## config.mk

```make
export PLATFORM = asap7
export DESIGN_NAME = cordic_input_stage
export DESIGN_NICKNAME = d
export VERILOG_FILES = /design/src/rtl/cordic_input_stage_pkg.sv /design/src/rtl/cordic_operand_fifo.sv /design/src/rtl/cordic_input_stage.sv
export SDC_FILE = /design/constraint.sdc
export NUM_CORES = 1
export LEC_CHECK = 0
export BUFFER_PORTS_ARGS = -buffer_cell BUFx4_ASAP7_75t_R
export CORE_MARGIN = 3
export CORE_UTILIZATION = 50
export CORNER = BC
export CTS_CLUSTER_DIAMETER = 15
export DETAILED_ROUTE_END_ITERATION = 8
export PLACE_DENSITY = 0.74
export SETUP_SLACK_MARGIN = 15.0
export SLEW_MARGIN = 30
export SYNTH_ARGS = -nofsm -noshare
export SYNTH_HDL_FRONTEND = slang
export SYNTH_SLANG_ARGS = --single-unit
```

## constraint.sdc

```tcl
# times in ps, capacitances in fF
create_clock -name clk -period 260 [get_ports clk]
set_input_delay 0 -clock clk [delete_from_list [all_inputs] [get_ports clk]]
set_output_delay 0 -clock clk [all_outputs]
set_load 0.5 [all_outputs]
```

## src/rtl/cordic_input_stage_pkg.sv

```systemverilog
// Shared definitions for the CORDIC vectoring front end: FSM encoding,
// angle constants derived from the angle width, and saturating negation.
package cordic_input_stage_pkg;

    localparam int DATA_WIDTH_DEF  = 16;
    localparam int ANGLE_WIDTH_DEF = 16;
    localparam int FIFO_DEPTH_DEF  = 2;

    typedef enum logic [1:0] {
        ST_READY = 2'd0,
        ST_ARMED = 2'd1,
        ST_BUSY  = 2'd2,
        ST_DRAIN = 2'd3
    } state_t;

    // Full scale is +/-pi, so pi/2 sits two bits below the sign bit.
    function automatic logic signed [31:0] angle_pi_2(input int w);
        return 32'sd1 <<< (w - 2);
    endfunction

    function automatic logic signed [31:0] angle_neg_pi_2(input int w);
        return -(32'sd1 <<< (w - 2));
    endfunction

    // Negate a sign-extended w-bit value; the most negative code maps to max.
    function automatic logic signed [31:0] sat_neg(input logic signed [31:0] v, input int w);
        logic signed [31:0] v_max;
        v_max = (32'sd1 <<< (w - 1)) - 32'sd1;
        if (v < -v_max) begin
            return v_max;
        end
        return -v;
    endfunction

endpackage

```

## src/rtl/cordic_operand_fifo.sv

```systemverilog
// Synchronous operand FIFO; pushes while full and pops while empty are ignored.
module cordic_operand_fifo #(
    parameter int WIDTH = 32,
    parameter int DEPTH = 2
) (
    input  logic             clk,
    input  logic             rst,
    input  logic             i_push,
    input  logic             i_pop,
    input  logic [WIDTH-1:0] i_din,
    output logic [WIDTH-1:0] o_dout,
    output logic             o_full,
    output logic             o_empty
);

    localparam int AW = $clog2(DEPTH);
    localparam int CW = AW + 1;

    logic [WIDTH-1:0] r_mem [DEPTH];
    logic [AW-1:0]    r_wr_ptr;
    logic [AW-1:0]    r_rd_ptr;
    logic [CW-1:0]    r_count;
    logic             w_push;
    logic             w_pop;

    assign w_push  = i_push & ~o_full;
    assign w_pop   = i_pop & ~o_empty;
    assign o_full  = (r_count == CW'(DEPTH));
    assign o_empty = (r_count == '0);
    assign o_dout  = r_mem[r_rd_ptr];

    // Pointers wrap naturally because DEPTH is a power of two.
    always_ff @(posedge clk or negedge rst) begin
        if (!rst) begin
            r_wr_ptr <= '0;
            r_rd_ptr <= '0;
            r_count  <= '0;
        end else begin
            if (w_push) r_wr_ptr <= r_wr_ptr + 1'b1;
            if (w_pop)  r_rd_ptr <= r_rd_ptr + 1'b1;
            case ({w_push, w_pop})
                2'b10:   r_count <= r_count + 1'b1;
                2'b01:   r_count <= r_count - 1'b1;
                default: r_count <= r_count;
            endcase
        end
    end

    always_ff @(posedge clk) begin
        if (w_push) r_mem[r_wr_ptr] <= i_din;
    end

endmodule

```

## src/rtl/cordic_input_stage.sv

```systemverilog
// CORDIC vectoring front end: buffers operands, pre-rotates into the right
// half-plane, and sequences one start pulse per operand against the core.
module cordic_input_stage
    import cordic_input_stage_pkg::*;
#(
    parameter int DATA_WIDTH  = DATA_WIDTH_DEF,
    parameter int ANGLE_WIDTH = ANGLE_WIDTH_DEF,
    parameter int FIFO_DEPTH  = FIFO_DEPTH_DEF
) (
    input  logic                          clk,
    input  logic                          rst,
    input  logic                          in_valid,
    output logic                          in_ready,
    input  logic signed [DATA_WIDTH-1:0]  in_x,
    input  logic signed [DATA_WIDTH-1:0]  in_y,
    input  logic                          core_done,
    output logic                          core_start,
    output logic signed [DATA_WIDTH-1:0]  x0,
    output logic signed [DATA_WIDTH-1:0]  y0,
    output logic signed [ANGLE_WIDTH-1:0] z0,
    output logic                          busy
);

    localparam logic signed [ANGLE_WIDTH-1:0] L_PI_2     = ANGLE_WIDTH'(angle_pi_2(ANGLE_WIDTH));
    localparam logic signed [ANGLE_WIDTH-1:0] L_NEG_PI_2 = ANGLE_WIDTH'(angle_neg_pi_2(ANGLE_WIDTH));

    state_t                          r_state;
    state_t                          w_state_nxt;
    logic                            w_push;
    logic                            w_pop;
    logic                            w_fifo_full;
    logic                            w_fifo_empty;
    logic [2*DATA_WIDTH-1:0]         w_fifo_dout;
    logic signed [DATA_WIDTH-1:0]    w_pop_x;
    logic signed [DATA_WIDTH-1:0]    w_pop_y;
    logic signed [DATA_WIDTH-1:0]    w_rot_x;
    logic signed [DATA_WIDTH-1:0]    w_rot_y;
    logic signed [ANGLE_WIDTH-1:0]   w_rot_z;
    logic signed [DATA_WIDTH-1:0]    r_x0;
    logic signed [DATA_WIDTH-1:0]    r_y0;
    logic signed [ANGLE_WIDTH-1:0]   r_z0;
    logic                            r_core_start;

    assign in_ready = ~w_fifo_full;
    assign w_push   = in_valid & ~w_fifo_full;

    cordic_operand_fifo #(
        .WIDTH (2 * DATA_WIDTH),
        .DEPTH (FIFO_DEPTH)
    ) u_fifo (
        .clk     (clk),
        .rst     (rst),
        .i_push  (w_push),
        .i_pop   (w_pop),
        .i_din   ({in_x, in_y}),
        .o_dout  (w_fifo_dout),
        .o_full  (w_fifo_full),
        .o_empty (w_fifo_empty)
    );

    assign w_pop_x = w_fifo_dout[2*DATA_WIDTH-1:DATA_WIDTH];
    assign w_pop_y = w_fifo_dout[DATA_WIDTH-1:0];

    // Rotate left-half-plane operands by -/+pi/2 so the core always sees x >= 0.
    always_comb begin
        w_rot_x = w_pop_x;
        w_rot_y = w_pop_y;
        w_rot_z = '0;
        if (w_pop_x < 0) begin
            if (w_pop_y >= 0) begin
                w_rot_x = w_pop_y;
                w_rot_y = DATA_WIDTH'(sat_neg(32'(w_pop_x), DATA_WIDTH));
                w_rot_z = L_PI_2;
            end else begin
                w_rot_x = DATA_WIDTH'(sat_neg(32'(w_pop_y), DATA_WIDTH));
                w_rot_y = w_pop_x;
                w_rot_z = L_NEG_PI_2;
            end
        end
    end

    always_ff @(posedge clk or negedge rst) begin
        if (!rst) begin
            r_state <= ST_READY;
        end else begin
            r_state <= w_state_nxt;
        end
    end

    // DRAIN covers the core's FINAL->IDLE step, where a start would be dropped.
    always_comb begin
        w_state_nxt = r_state;
        w_pop       = 1'b0;
        case (r_state)
            ST_READY: begin
                if (!w_fifo_empty) begin
                    w_pop       = 1'b1;
                    w_state_nxt = ST_ARMED;
                end
            end
            ST_ARMED: if (!core_done) w_state_nxt = ST_BUSY;
            ST_BUSY:  if (core_done)  w_state_nxt = ST_DRAIN;
            ST_DRAIN: w_state_nxt = ST_READY;
            default:  w_state_nxt = ST_READY;
        endcase
    end

    always_ff @(posedge clk or negedge rst) begin
        if (!rst) begin
            r_core_start <= 1'b0;
            r_x0         <= '0;
            r_y0         <= '0;
            r_z0         <= '0;
        end else begin
            r_core_start <= w_pop;
            if (w_pop) begin
                r_x0 <= w_rot_x;
                r_y0 <= w_rot_y;
                r_z0 <= w_rot_z;
            end
        end
    end

    assign core_start = r_core_start;
    assign x0         = r_x0;
    assign y0         = r_y0;
    assign z0         = r_z0;
    assign busy       = (r_state != ST_READY);

endmodule

```

==> results of run 1 <==
[cell usage after synthesis, drive strengths merged, types with 7 or more instances]
| cell | count | share of area (%) |
|---|---|---|
| NAND2 | 17 | 1.9 |
| NOR2 | 70 | 7.7 |
| AOI221 | 11 | 2.8 |
| XNOR2 | 21 | 4.2 |
| AO21 | 142 | 16 |
| OR2 | 7 | 0.77 |
| BUF | 52 | 5.1 |
| AOI21 | 9 | 1.3 |
| OA211 | 11 | 1.6 |
| AND2 | 42 | 4.6 |
| XOR2 | 7 | 1.4 |
| DFFHQN | 64 | 23 |
| AND3 | 18 | 2.1 |
| DFFASRHQN | 40 | 19 |
| INV | 47 | 2.6 |
[worst register-to-register path, stage delays in order, from the launching register on]
cell	delay, ps
DFFASRHQNx1_ASAP7_75t_R	49
BUFx6f_ASAP7_75t_R	17
BUFx4f_ASAP7_75t_R	14
AND3x1_ASAP7_75t_R	19
AO21x1_ASAP7_75t_R	15
AND5x2_ASAP7_75t_R	34
AND3x4_ASAP7_75t_R	24
BUFx3_ASAP7_75t_R	15
AO21x1_ASAP7_75t_R	15
XNOR2x2_ASAP7_75t_R	26
AOI21x1_ASAP7_75t_R	8
[cell families (layout without fill, tap and decap cells)]
kind of cell | Yosys count | after routing | share of synthesized area [%]
compound gates | 199 | 200 | 25.7
xor+xnor | 28 | 28 | 5.63
buf+inv | 99 | 317 | 7.71
flops | 104 | 104 | 42.4
other cells | 2 | 55 | 0.110
simple gates | 162 | 162 | 18.5
[sequential cells by signal (all words and copies together) (netlist names)]
register         cells
x0                  15
z0                   2
u_fifo.r_mem        64
u_fifo.r_wr_ptr      1
r_state              2
y0                  16
core_start           1
u_fifo.r_rd_ptr      1
u_fifo.r_count       2
[layout make-up]
type,count,area (um2)
inverters,47,2.08
fillers,762,48.3
well taps,90,2.62
clock inverters,5,0.423
clock buffers,11,1.11
flip-flops and latches,104,33.8
multi-input cells,390,40.1
repair buffers,254,21.9
tie cells,55,2.41
[stage by stage]
step / util [%] / cells
2_1_floorplan: - / 647
3_3_place_gp: 59.5 / 785
3_5_place_dp: 59.5 / 785
4_1_cts: 68.1 / 951
5_1_grt: 68.4 / 956
6_report: 68.4 / 956
[placed cells by master, fill, tap and decap left out, drive strengths merged]
cell	netlist	final
OA21	5	5
AO22	4	4
TIEHI	1	40
NOR2	70	70
AND4	2	2
INV	47	52
AO32	5	5
AND2	42	42
NAND2	17	17
TIELO	1	15
AOI211	1	1
XNOR2	21	21
AO221	3	3
DFFASRHQN	40	40
OR3	3	3
AOI22	2	2
AND5	3	3
OR2	7	7
OAI22	1	1
AND3	18	18
DFFHQN	64	64
XOR2	7	7
OAI21	5	5
OA211	11	11
AOI221	11	11
BUF	52	265
AO21	142	143
AOI21	9	9
[power by group through the flow]
stage | clock (uW) | combinational, uW | sequential, uW
floorplan | 0 | 2370 | 1360
global placement | 0 | 2800 | 1390
detailed placement | 0 | 2830 | 1390
CTS | 320 | 3080 | 1370
global route | 337 | 3250 | 1390
finish | 322 | 3110 | 1370
[timing repair]
item	in CTS	in global routing
endpoints found under the setup margin	28	30
pin swaps	5	3
cloned	4	1
hold buffers	138	3
endpoints found under the hold margin	109	4
gates resized for setup	17	4
setup buffers	8	1
[worst paths after layout]
kind,start,endpoint,cells after the start
worst min-delay path,in_y[12],u_fifo.r_mem[0][12],6
min in group asynchronous,rst,y0[15],4
max in group asynchronous,rst,y0[5],4
worst max register to register,u_fifo.r_rd_ptr,y0[14],10
worst min register to register,z0[15],z0[15],1
worst max-delay path,u_fifo.r_rd_ptr,y0[14],10
[metal layers]
layer  vias to the layer above  part of all wire, %
M3                         323                   47
M5                           0                  3.8
M2                        3310                   39
M1                        2455                    -
M4                          58                   10
M6                           0                    0
M7                           -                    0
==> flow_summary.json, run 1 <==
{
  "groute.layer.m3.usage_pct": 13.0,
  "post_route_cells_drive_above_1_share_pct": 46.0,
  "hp-class": "in -> reg",
  "power_frac_clock_pct": 6.7,
  "drc_errors": 0,
  "internal_power_uw": 3020,
  "gp_congestion": 0.558,
  "post_drt_via_cell_ratio": 6.43,
  "drtPass1Iterations": 4,
  "final_area_um2": 105,
  "totalNegativeSetupSlack_ps": 0,
  "timing.critical_path.to_type": "register",
  "route.m3.wl_um": 894,
  "root_buffer": "BUFx4_ASAP7_75t_R",
  "setup_repair_after_global_routing_missed_its_margin": "true",
  "routed-via-count": 6146,
  "synth_seq_area_share_pct": 42.4,
  "syn-cell-area_um2": 79.8,
  "critical_path_top_delay_cell": "DFFASRHQNx1_ASAP7_75t_R",
  "largest_net_degree_at_the_start_of_global_routing": 46,
  "crit_share_post_route_pct": 95.3,
  "grtUsagem4_pct": 3.03,
  "synth-async-reset-ratio_pct": 38.5,
  "synth-seq-cells": 104,
  "number_of_diodes": 0,
  "timing_worst_slew_pin_value_ps": 134,
  "drt_iter0_markers": 100,
  "wl_mm": 1.91,
  "io-pin-count": 87,
  "power_density_mw_per_mm2": 46000,
  "slowest_delay_ps": 49,
  "clock_skew_ps": 4.73,
  "crit_arrival_ps": 286,
  "p_r_area_growth_vs_syn_pct": 31.0,
  "grt-busiest-layer": "M2",
  "drv.max_cap_violation_count": 0,
  "p_sw_share_pct": 37.1,
  "detailroute.wirelength.m4_um": 200,
  "synth_instances": 594,
  "dominantRegCellSynth": "DFFHQNx1_ASAP7_75t_R",
  "count_of_endpoints_failing_setup_in_the_final_report": 0,
  "number_of_global_route_vias_before_repair": 5798,
  "critPathLaunchType": "register",
  "timing.final.ws_setup_ps": 12.3,
  "synth.distinct_cells": 39,
  "report.final.hold_viol_count": 0,
  "ctsLongestPathBuffers": 2,
  "netSwitchingPower_uw": 1780,
  "minimum_period_implied_by_the_final_worst_setup_slack_ps": 248,
  "grt_remaining_overflow": 0,
  "fin_nets": 897,
  "dpl-instance-area_um2": 91.0,
  "port-buffer-count": 71,
  "path_cells": "BUFx6f > BUFx4f > AND3x1 > AO21x1 > AND5x2 > AND3x4 > BUFx3 > AO21x1 > XNOR2x2 > AOI21x1",
  "grt_util_all_layers_pct": 6.61,
  "path_clk_slew_ps": 23,
  "routed_wire_length_per_instance_um": 2.00,
  "detail-route-antenna-nets": 0,
  "cts_sinks": 104,
  "hold-worst-slack_ps": 1.80,
  "die_h_um": 18.6,
  "report.final.slew_viol_count": 0,
  "yosysWarnings": 1,
  "tritoncts_clock_tree": "built",
  "h-tree-depth": 3,
  "m2Wirelength_um": 740,
  "outcome": "finished, final reports clean",
  "preCtsSetupSlack_ps": 6.10,
  "row_count": 45,
  "place.detailed.hpwl_mm": 1.37,
  "fmax_mhz": 4040,
  "critPathKind": "reg -> reg",
  "r2r_setup_slack_ps": 12,
  "power.share.sequential_pct": 28.6,
  "power.total_uw": 4810,
  "die_footprint_um2": 347,
  "number_of_buffers_created_by_cts": 9,
  "groute.layer.m2.usage_pct": 14.4,
  "data_required_critical_path_ps": 298,
  "worst_path_dominant_cell_family": "simple AND/OR/NAND/NOR gates",
  "core_area_um2": 153,
  "cp_num_buf_inv": 3,
  "crit_fanout": 5,
  "share_comb_of_total_power_pct": 64.7,
  "clkLatencyLatePin_ps": 52,
  "critical_path.most_common_cell": "AO21x1_ASAP7_75t_R",
  "grt_first_pass_wirelength_mm": 2.96,
  "irDropWorstVdd_mv": 10.8,
  "floorplan.initialDensity_pct": 52.2,
  "p_leak_uw": 0.0583,
  "chipWidth_um": 18.6,
  "syn_avg_cell_area_um2": 0.134,
  "max-slew-margin-rel_pct": 58.1
}
Power figures use the tool's default switching activity.
==> run 2: changes to the inputs <==
- MAX_ROUTING_LAYER: not set -> M5
==> run 2 against run 1 <==
  * Worst hold slack gained 0.83 ps
  * Sequential power is essentially flat
  * Clock-buffer cell count grew 1
  * First-iteration DRC count shrank 8.0%
  * Sequential share of layout area shrank 0.88 points
  * Critical path type unchanged
  * Clock skew grew 0.055 ps
  * Design area grew 2.8%
  * Critical path depth is the same
  * Combinational power grew 4%
  * Sequential cell count is the same
==> flow_summary.json, run 2 (same netlist as run 1, synthesis figures left out) <==
{
  "outcome": "finished, final reports clean",
  "p_r_area_growth_vs_syn_pct": 34.6,
  "routed_wire_length_per_instance_um": 1.99,
  "cts_sinks": 104,
  "row_count": 45,
  "path_clk_slew_ps": 24,
  "detail-route-antenna-nets": 0,
  "timing_worst_slew_pin_value_ps": 131,
  "worst_r2r_path_depth": 10,
  "grt_util_all_layers_pct": 8.75,
  "hp-class": "in -> reg",
  "most-common-layout-cells": "BUFx2_ASAP7_75t_R (143), AO21x1_ASAP7_75t_R (117), BUFx4_ASAP7_75t_R (81), NOR2x1_ASAP7_75t_R (69), DFFHQNx1_ASAP7_75t_R (64)",
  "report.final.hold_viol_count": 0,
  "largest_net_degree_at_the_start_of_global_routing": 46,
  "clkLatencyLatePin_ps": 52,
  "netSwitchingPower_uw": 1830,
  "timing.hold.worst_path_depth": 5,
  "drc_errors": 0,
  "rr_endpoint": "x0[0]",
  "report.final.slew_viol_count": 0,
  "chipWidth_um": 18.6,
  "power_density_mw_per_mm2": 47000,
  "minimum_period_implied_by_the_final_worst_setup_slack_ps": 249,
  "grt_first_pass_wirelength_mm": 3.03,
  "setup_repair_after_global_routing_missed_its_margin": "true",
  "critPathKind": "reg -> reg",
  "largest-register": "u_fifo.r_mem",
  "wl_mm": 1.93,
  "share_comb_of_total_power_pct": 63.8,
  "p_sw_share_pct": 36.1,
  "final_area_um2": 107,
  "place.detailed.hpwl_mm": 1.37,
  "post_drt_via_cell_ratio": 6.40,
  "totalNegativeSetupSlack_ps": 0,
  "dpl-instance-area_um2": 91.0,
  "crit_fanout": 7,
  "drv.max_cap_violation_count": 0,
  "drtPass1Iterations": 4,
  "r2r_setup_slack_ps": 11,
  "floorplan.initialDensity_pct": 52.2,
  "crit_share_post_route_pct": 95.8,
  "port-buffer-count": 71,
  "post_route_cells_drive_above_1_share_pct": 46.9,
  "fmax_mhz": 4020,
  "crit_arrival_ps": 288,
  "number_of_buffers_created_by_cts": 9,
  "ctsLongestPathBuffers": 2,
  "timing.critical_path.to_type": "register",
  "die_footprint_um2": 347,
  "tritoncts_clock_tree": "built",
  "core_area_um2": 153,
  "root_buffer": "BUFx4_ASAP7_75t_R",
  "power.share.sequential_pct": 27.2,
  "irDropWorstVdd_mv": 11.0,
  "largest_register_ffs": 64,
  "worst_r2r_src": "u_fifo.r_rd_ptr",
  "power_frac_clock_pct": 9.0,
  "count_of_endpoints_failing_setup_in_the_final_report": 0,
  "drt_iter0_markers": 92,
  "worst_hold_path.endpoint": "u_fifo.r_count[0]",
  "gp_congestion": 0.615,
  "number_of_global_route_vias_before_repair": 5762,
  "p_leak_uw": 0.0609,
  "fin_nets": 907,
  "critPathLaunchType": "register",
  "internal_power_uw": 3230,
  "data_required_critical_path_ps": 299,
  "max-slew-margin-rel_pct": 59.1,
  "grt_remaining_overflow": 0,
  "routed-via-count": 6187,
  "timing.hold.worst.start": "in_valid",
  "io-pin-count": 87,
  "number_of_diodes": 0,
  "final_common_cell": "BUFx2_ASAP7_75t_R",
  "die_h_um": 18.6,
  "h-tree-depth": 3,
  "clock_skew_ps": 4.78
}
[run 2: cell count changes in the layout (fill, tap and decap cells not counted), sizes merged]
cell     before  now
BUF         265  276
INV          52   50
CKINVDC       0    1
[run 2: worst max-delay path, cell delays in order, from the launching register on]
cell                     delay, ps
DFFASRHQNx1_ASAP7_75t_R         47
BUFx3_ASAP7_75t_R               19
BUFx6f_ASAP7_75t_R              15
AND2x4_ASAP7_75t_R              14
AO32x1_ASAP7_75t_R              21
AND4x2_ASAP7_75t_R              32
AND3x4_ASAP7_75t_R              23
AOI21x1_ASAP7_75t_R             12
BUFx6f_ASAP7_75t_R              18
AO221x1_ASAP7_75t_R             24
OAI21x1_ASAP7_75t_R              6
[run 2: power by group through the flow]
stage                     Combinational, uW  Sequential, uW  Clock (uW)
final                                  3230            1370         453
after floorplan                        2370            1360           0
after CTS                              3120            1370         452
after global placement                 2800            1390           0
after global routing                   3360            1390         472
after detailed placement               2840            1390           0
[run 2: per-layer routing]
layer | wire length (um) | GRT usage [%] | vias up
M6 | 0 | - | 0
M5 | 54 | 1.65 | 0
M1 | - | - | 2475
M4 | 206 | 2.58 | 49
M3 | 924 | 13.3 | 353
M7 | 0 | - | -
M2 | 742 | 15.2 | 3310
[run 2: worst max-delay path by stage]
| stage | slack (ps) | start | depth (start not counted) | endpoint |
|---|---|---|---|---|
| detailed placement | 7 | u_fifo.r_rd_ptr | 9 | y0[14] |
| global route | 5 | u_fifo.r_rd_ptr | 10 | y0[8] |
| global placement | 11 | u_fifo.r_rd_ptr | 9 | y0[14] |
| finish | 11 | u_fifo.r_rd_ptr | 10 | x0[0] |
| CTS | 13 | u_fifo.r_rd_ptr | 10 | x0[0] |
| floorplan | 19 | u_fifo.r_rd_ptr | 9 | x0[10] |
[run 2: final cells by class]
| cell class | instances | area, um2 |
|---|---|---|
| inverters | 47 | 2.08 |
| clock inverters | 4 | 0.656 |
| flip-flops and latches | 104 | 33.8 |
| multi-input cells | 390 | 40.5 |
| well taps | 90 | 2.62 |
| fillers | 733 | 45.4 |
| repair buffers | 264 | 23.3 |
| clock buffers | 12 | 2.03 |
| tie cells | 55 | 2.41 |
[run 2: metrics by stage]
step	hold slack, ps	util, %	cells	setup WS, ps	total power [uW]
global route	0.186	70.3	966	5.24	5220
detailed placement	16.3	59.5	785	6.81	4230
CTS	0.261	69.2	955	13.0	4940
finish	2.63	70.3	966	11.0	5050
floorplan	-16.9	-	647	18.9	3720
global placement	16.1	59.5	785	10.8	4190
[run 2: what timing repair did]
action                                 4_1_cts  5_1_grt
setup endpoints to repair                   28       30
cloned                                       4        2
pin swaps                                    5       20
gates resized for setup                     17       15
endpoints found under the hold margin      109        2
hold buffers                               139        2
setup buffers                               11        7
